**src/rtl/lsu.sv**
```systemverilog
// ---------------------------------------------------------------------------
// lsu -- load/store unit between decode and a simple request/grant bus.
//
// Accepts one memory instruction at a time, checks alignment, issues a
// single bus request, waits for read data on loads and returns the
// lane-shifted, extended load result.
//
// State | meaning
// ------+-----------------------------------------------------------------
// IDLE  | no access outstanding; latches a new instruction on mem_valid_ctrl
// REQ   | bus_req asserted with the latched address/strobes, waiting on gnt
// WAIT  | load granted, waiting for bus_rvalid
// DONE  | one-cycle done pulse, rdata_out valid for loads
// ERR   | one-cycle misalign pulse, no bus traffic
//
// Ports:
//   clk, rst_n          clock, asynchronous active-low reset
//   mem_valid_ctrl      instruction present from decode
//   mem_we_ctrl         0 = store, 1 = load
//   mem_size            access size/sign encoding (MEM_*)
//   addr, wdata         effective byte address, store data
//   stall               holds the pipeline while an access is outstanding
//   done, misalign      completion / misalignment pulses
//   rdata_out           extended load result (held outside DONE)
//   bus_req/we/addr/be/wdata   bus request side
//   bus_gnt, bus_rvalid, bus_rdata   bus response side
// ---------------------------------------------------------------------------
module lsu #(
  parameter int MEM_SIZE_WIDTH = 3
) (
  input  logic                      clk,
  input  logic                      rst_n,
  input  logic                      mem_valid_ctrl,
  input  logic                      mem_we_ctrl,
  input  logic [MEM_SIZE_WIDTH-1:0] mem_size,
  input  logic [31:0]               addr,
  input  logic [31:0]               wdata,
  output logic                      stall,
  output logic                      done,
  output logic                      misalign,
  output logic [31:0]               rdata_out,
  output logic                      bus_req,
  output logic                      bus_we,
  output logic [31:0]               bus_addr,
  output logic [3:0]                bus_be,
  output logic [31:0]               bus_wdata,
  input  logic                      bus_gnt,
  input  logic                      bus_rvalid,
  input  logic [31:0]               bus_rdata
);

  localparam logic [MEM_SIZE_WIDTH-1:0] MEM_BYTE   = MEM_SIZE_WIDTH'(0);
  localparam logic [MEM_SIZE_WIDTH-1:0] MEM_HALF   = MEM_SIZE_WIDTH'(1);
  localparam logic [MEM_SIZE_WIDTH-1:0] MEM_WORD   = MEM_SIZE_WIDTH'(2);
  localparam logic [MEM_SIZE_WIDTH-1:0] MEM_BYTE_U = MEM_SIZE_WIDTH'(4);
  localparam logic [MEM_SIZE_WIDTH-1:0] MEM_HALF_U = MEM_SIZE_WIDTH'(5);

  typedef enum logic [2:0] {
    IDLE = 3'd0,
    REQ  = 3'd1,
    WAIT = 3'd2,
    DONE = 3'd3,
    ERR  = 3'd4
  } state_t;

  state_t state, state_nxt;

  logic [31:0]               addr_q;
  logic [31:0]               wdata_q;
  logic [MEM_SIZE_WIDTH-1:0] size_q;
  logic                      load_q;
  logic [31:0]               rdata_q;

  logic                      aligned;
  logic                      capture;
  logic [31:0]               rdata_shifted;
  logic [31:0]               rdata_ext;
  logic [3:0]                be_lat;
  logic [31:0]               wdata_lat;

  // Alignment of the incoming instruction; unknown sizes behave as word.
  always_comb begin
    aligned = 1'b0;
    case (mem_size)
      MEM_BYTE, MEM_BYTE_U: aligned = 1'b1;
      MEM_HALF, MEM_HALF_U: aligned = (addr[0] == 1'b0);
      default:              aligned = (addr[1:0] == 2'b00);
    endcase
  end

  // Byte strobes and lane replication from the latched access.
  always_comb begin
    be_lat    = 4'b1111;
    wdata_lat = wdata_q;
    case (size_q)
      MEM_BYTE, MEM_BYTE_U: begin
        be_lat    = 4'b0001 << addr_q[1:0];
        wdata_lat = {4{wdata_q[7:0]}};
      end
      MEM_HALF, MEM_HALF_U: begin
        be_lat    = 4'b0011 << addr_q[1:0];
        wdata_lat = {2{wdata_q[15:0]}};
      end
      default: begin
        be_lat    = 4'b1111;
        wdata_lat = wdata_q;
      end
    endcase
  end

  // Move the addressed lane to bit 0, then extend.
  always_comb begin
    rdata_shifted = bus_rdata >> {addr_q[1:0], 3'b000};
    rdata_ext     = rdata_shifted;
    case (size_q)
      MEM_BYTE:   rdata_ext = {{24{rdata_shifted[7]}}, rdata_shifted[7:0]};
      MEM_BYTE_U: rdata_ext = {24'h000000, rdata_shifted[7:0]};
      MEM_HALF:   rdata_ext = {{16{rdata_shifted[15]}}, rdata_shifted[15:0]};
      MEM_HALF_U: rdata_ext = {16'h0000, rdata_shifted[15:0]};
      default:    rdata_ext = rdata_shifted;
    endcase
  end

  always_comb begin
    state_nxt = state;
    capture   = 1'b0;
    stall     = 1'b0;
    done      = 1'b0;
    misalign  = 1'b0;
    bus_req   = 1'b0;
    bus_we    = 1'b0;
    bus_addr  = 32'h0;
    bus_be    = 4'b0000;
    bus_wdata = 32'h0;
    case (state)
      IDLE: begin
        if (mem_valid_ctrl) begin
          stall     = 1'b1;
          state_nxt = aligned ? REQ : ERR;
        end
      end
      REQ: begin
        stall     = 1'b1;
        bus_req   = 1'b1;
        bus_we    = ~load_q;
        bus_addr  = {addr_q[31:2], 2'b00};
        bus_be    = be_lat;
        bus_wdata = wdata_lat;
        if (bus_gnt) begin
          if (!load_q) begin
            state_nxt = DONE;
          end else if (bus_rvalid) begin
            // Grant and data in the same cycle: skip WAIT.
            capture   = 1'b1;
            state_nxt = DONE;
          end else begin
            state_nxt = WAIT;
          end
        end
      end
      WAIT: begin
        stall = 1'b1;
        if (bus_rvalid) begin
          capture   = 1'b1;
          state_nxt = DONE;
        end
      end
      DONE: begin
        done      = 1'b1;
        state_nxt = IDLE;
      end
      ERR: begin
        misalign  = 1'b1;
        state_nxt = IDLE;
      end
      default: state_nxt = IDLE;
    endcase
  end

  always_ff @(posedge clk or negedge rst_n) begin
    if (!rst_n) begin
      state   <= IDLE;
      addr_q  <= 32'h0;
      wdata_q <= 32'h0;
      size_q  <= '0;
      load_q  <= 1'b0;
      rdata_q <= 32'h0;
    end else begin
      state <= state_nxt;
      if (state == IDLE && mem_valid_ctrl) begin
        addr_q  <= addr;
        wdata_q <= wdata;
        size_q  <= mem_size;
        load_q  <= mem_we_ctrl;
      end
      if (capture) begin
        rdata_q <= rdata_ext;
      end
    end
  end

  assign rdata_out = rdata_q;

endmodule
```
**config.mk**
```make
export PLATFORM = ihp-sg13g2
export DESIGN_NAME = lsu
export DESIGN_NICKNAME = d
export VERILOG_FILES = /design/src/rtl/lsu.sv
export SDC_FILE = /design/constraint.sdc
export NUM_CORES = 1
export LEC_CHECK = 0
export ABC_CLOCK_PERIOD_IN_PS = 1500
export BUFFER_PORTS_ARGS = -buffer_cell sg13g2_buf_2
export CORE_ASPECT_RATIO = 1.4
export CORE_UTILIZATION = 41
export CTS_CLUSTER_DIAMETER = 150
export DETAILED_ROUTE_END_ITERATION = 10
export PLACE_DENSITY = 0.75
export SLEW_MARGIN = 0
export SYNTH_ARGS = -nofsm -noshare
export SYNTH_HDL_FRONTEND = slang
export SYNTH_SLANG_ARGS = --single-unit
```
**constraint.sdc**
```tcl
create_clock -name clk -period 1.5 [get_ports clk]
set_input_delay 0.15 -clock clk [delete_from_list [all_inputs] [get_ports clk]]
set_output_delay 0.15 -clock clk [all_outputs]
set_load 0.01 [all_outputs]
```
==> results by group <==
Cells and area
  – Final #Nets: 907
  – Final Cell Area: 12,900 µm²
  – Synth-to-Final Area Change: 27.9%
  – Share of layout cells above drive strength 1: 30.9%
  – # diodes: 0

GRT
  – Vias in the first global route: 4,842
  – Gr usage total: 8.80%
  – First-pass GRT wire length: 35,400 µm
  – GRT overflow: 0
  – Initial antenna violation count: 0
  – Largest net degree at the start of global routing: 17

Routing
  – Highest Signal Layer: Metal5
  – DR WL/cell: 30.2 µm
  – Via density: 5.67
  – Metal2 wire length: 12,600 µm
  – Final ANT Viol Nets: 0
  – Metal3 wire length: 11,300 µm
  – Pre-Repair DR Iteration Count: 4
  – Residual DRC: 0
  – Drt total wl: 24,500 µm
  – WL Metal4: 538 µm
  – Starting DRT DRC Count: 225
  – Via count: 4,590

CTS
  – Post-CTS Resized: 6
  – Post CTS Setup Buffer Count: 0
  – CTS Hold Bufs: 0
  – Max Buffers Root-to-Sink: 2
  – Num CTS Buffers: 17
  – Worst-path clk slew: 0.03 ns
  – H-tree depth: 4
  – Clock latency on the worst-skew pair: 0.30 ns
  – CTS tree: built
  – Sink Count: 103
  – Root Buffer: buf_8

STA
  – RSZ-0062 raised after global routing: true
  – Clock period minus worst slack: 1.40 ns
  – Final slew viol count: 0
  – Fin crit share: 93.5%
  – Setup_tns: 0 ns
  – Max_slew headroom: 81.6%
  – Measured slew at the worst slew-check pin: 0.460 ns
  – Final Hold Viols: 0
  – Max-fanout violation count: 1
  – Worst clock skew: 0.00348 ns
  – Max Fclk: 0.713 GHz
  – Final Setup Violations: 0

Synth
  – Top_reg_cell synth: dfrbpq_1
  – Synth Area per Inst: 18.6 µm²
  – Synthesized area: 10,100 µm²
  – Yosys reg bits: 103
  – Largest cells by area after synthesis: dfrbpq_1, mux2_1, and2_1
  – Seq/Total Area, Yosys: 50.0%
  – Yosys warnings: 1
  – Post-synthesis instance total: 541
  – Synth area leader: dfrbpq_1
  – Most frequent cell after synthesis: dfrbpq_1
  – Synth cell types: 28
  – Commonest cells post-synth: dfrbpq_1, mux2_1, and2_1
  – Yosys top cell area share: 50.0%

Place
  – # port buffers: 207
  – Area after DPL: 12,100 µm²
  – Post-DP HPWL: 20,200 µm
  – RePlAce Congestion: 0.582

Floorplanning
  – Placeable core area: 24,000 µm²
  – Die footprint: 37,000 µm²
  – N_taps: 0
  – IO Pins: 210
  – Rows: 48
  – Die height: 221 µm
  – Die Wd: 168 µm
  – Starting Density: 42.1%

Min path
  – Worst hold path class: in2reg
  – Worst hold path depth: 3

Worst setup path
  – R2r setup slk: 0.17 ns
  – Worst path required time: 1.35 ns
  – R2R cell count: 5
  – Worst Path Max Fanout: 8
  – Crit Path Category: reg2out
  – Crit path launch type: register
  – CP arrival: 1.25 ns
  – Crit end category: output pin

Status
  – Failing checks: max-fanout violations
  – Status: complete, but fails checks

Power and ir drop
  – Pwr dens: 1050 nW/µm²
  – VDD IR max: 13.9 mV
  – Static Leakage: 784 nW

Flow run
  – Max-Cap Viols: 0
==> kinds of logic (layout without fill, tap and decap cells) <==
family          Yosys count  after routing  share of synthesized area (%)
mux                     101            101                           18.4
simple gates            168            168                           14.1
compound gates          101            101                           10.7
buf+inv                  67            334                           6.73
other cells               1              2                         0.0719
flops                   103            103                           50.0
==> stage by stage <==
stage	total power, mW	std cells	worst slack (ns)	util, %	hold WS [ns]
after global placement	11.0	783	0.212	50.4	0.285
after detailed placement	11.0	783	0.175	50.4	0.287
after CTS	13.6	809	0.0113	53.8	0.0128
final	13.5	809	0.0970	53.9	0.0268
after global routing	14.2	809	-0.0108	53.9	0.0000892
after floorplan	9.28	542	0.419	-	0.244
==> layout by cell type (no fill, tap or decap) <==
| cell type | count |
|---|---|
| nand3b_1 | 2 |
| inv_2 | 2 |
| inv_1 | 24 |
| o21ai_1 | 11 |
| tielo | 2 |
| nor2_1 | 16 |
| or2_1 | 9 |
| a221oi_1 | 3 |
| mux4_1 | 1 |
| buf_2 | 219 |
| nor2b_1 | 3 |
| a21o_1 | 32 |
| a21oi_1 | 36 |
| a22oi_1 | 19 |
| nand2b_1 | 4 |
| nor4_1 | 1 |
| nand2_1 | 50 |
| nand3_1 | 25 |
| dfrbpq_1 | 101 |
| and2_1 | 54 |
| buf_4 | 4 |
| buf_1 | 65 |
| mux2_1 | 100 |
| nand4_1 | 1 |
| buf_16 | 16 |
| buf_8 | 4 |
| nor2b_2 | 2 |
| nand2_2 | 1 |
| dfrbpq_2 | 2 |
==> critical path: stages, from the launching register on <==
cell and delay (ns):
dfrbpq_2 0.24, buf_4 0.15, inv_1 0.09, buf_1 0.15, a221oi_1 0.19, buf_2 0.14
==> registers in the layout, indices dropped and copies added, names as in the netlist <==
signal and count:
wdata_q 32, state 3, size_q 3, rdata_out 32, addr_q 32, load_q 1
==> routing by layer <==
layer	vias to the layer above	GRT usage, %
Metal2	2063	21.8
Metal1	2462	-
Metal5	-	0
Metal3	63	14.2
Metal4	2	0
==> final timing paths <==
kind	to	start
max	bus_be[3]	addr_q[0]
min	state[2]	mem_valid_ctrl
max reg2reg	rdata_out[13]	state[1]
min reg2reg	rdata_out[12]	rdata_out[12]
max in group asynchronous	rdata_out[17]	rst_n
min in group asynchronous	wdata_q[5]	rst_n
==> where the power goes <==
| group | internal, mW | total, mW | switching, mW |
|---|---|---|---|
| Sequential | 5.60 | 6.23 | 0.622 |
| Clock | 1.61 | 2.44 | 0.826 |
| Combinational | 2.56 | 4.83 | 2.27 |
| Total | 9.78 | 13.5 | 3.72 |
==> area by class of cell <==
| cell class | count | area [µm²] |
|---|---|---|
| timing repair buffer | 291 | 2590 |
| clock inverter | 9 | 49.0 |
| fill | 1315 | 11000 |
| inverter | 17 | 96.2 |
| clock buffer | 17 | 749 |
| sequential | 103 | 5050 |
| multi-input combinational | 370 | 4360 |
| tie | 2 | 14.5 |
(Power assumes the default switching activity.)
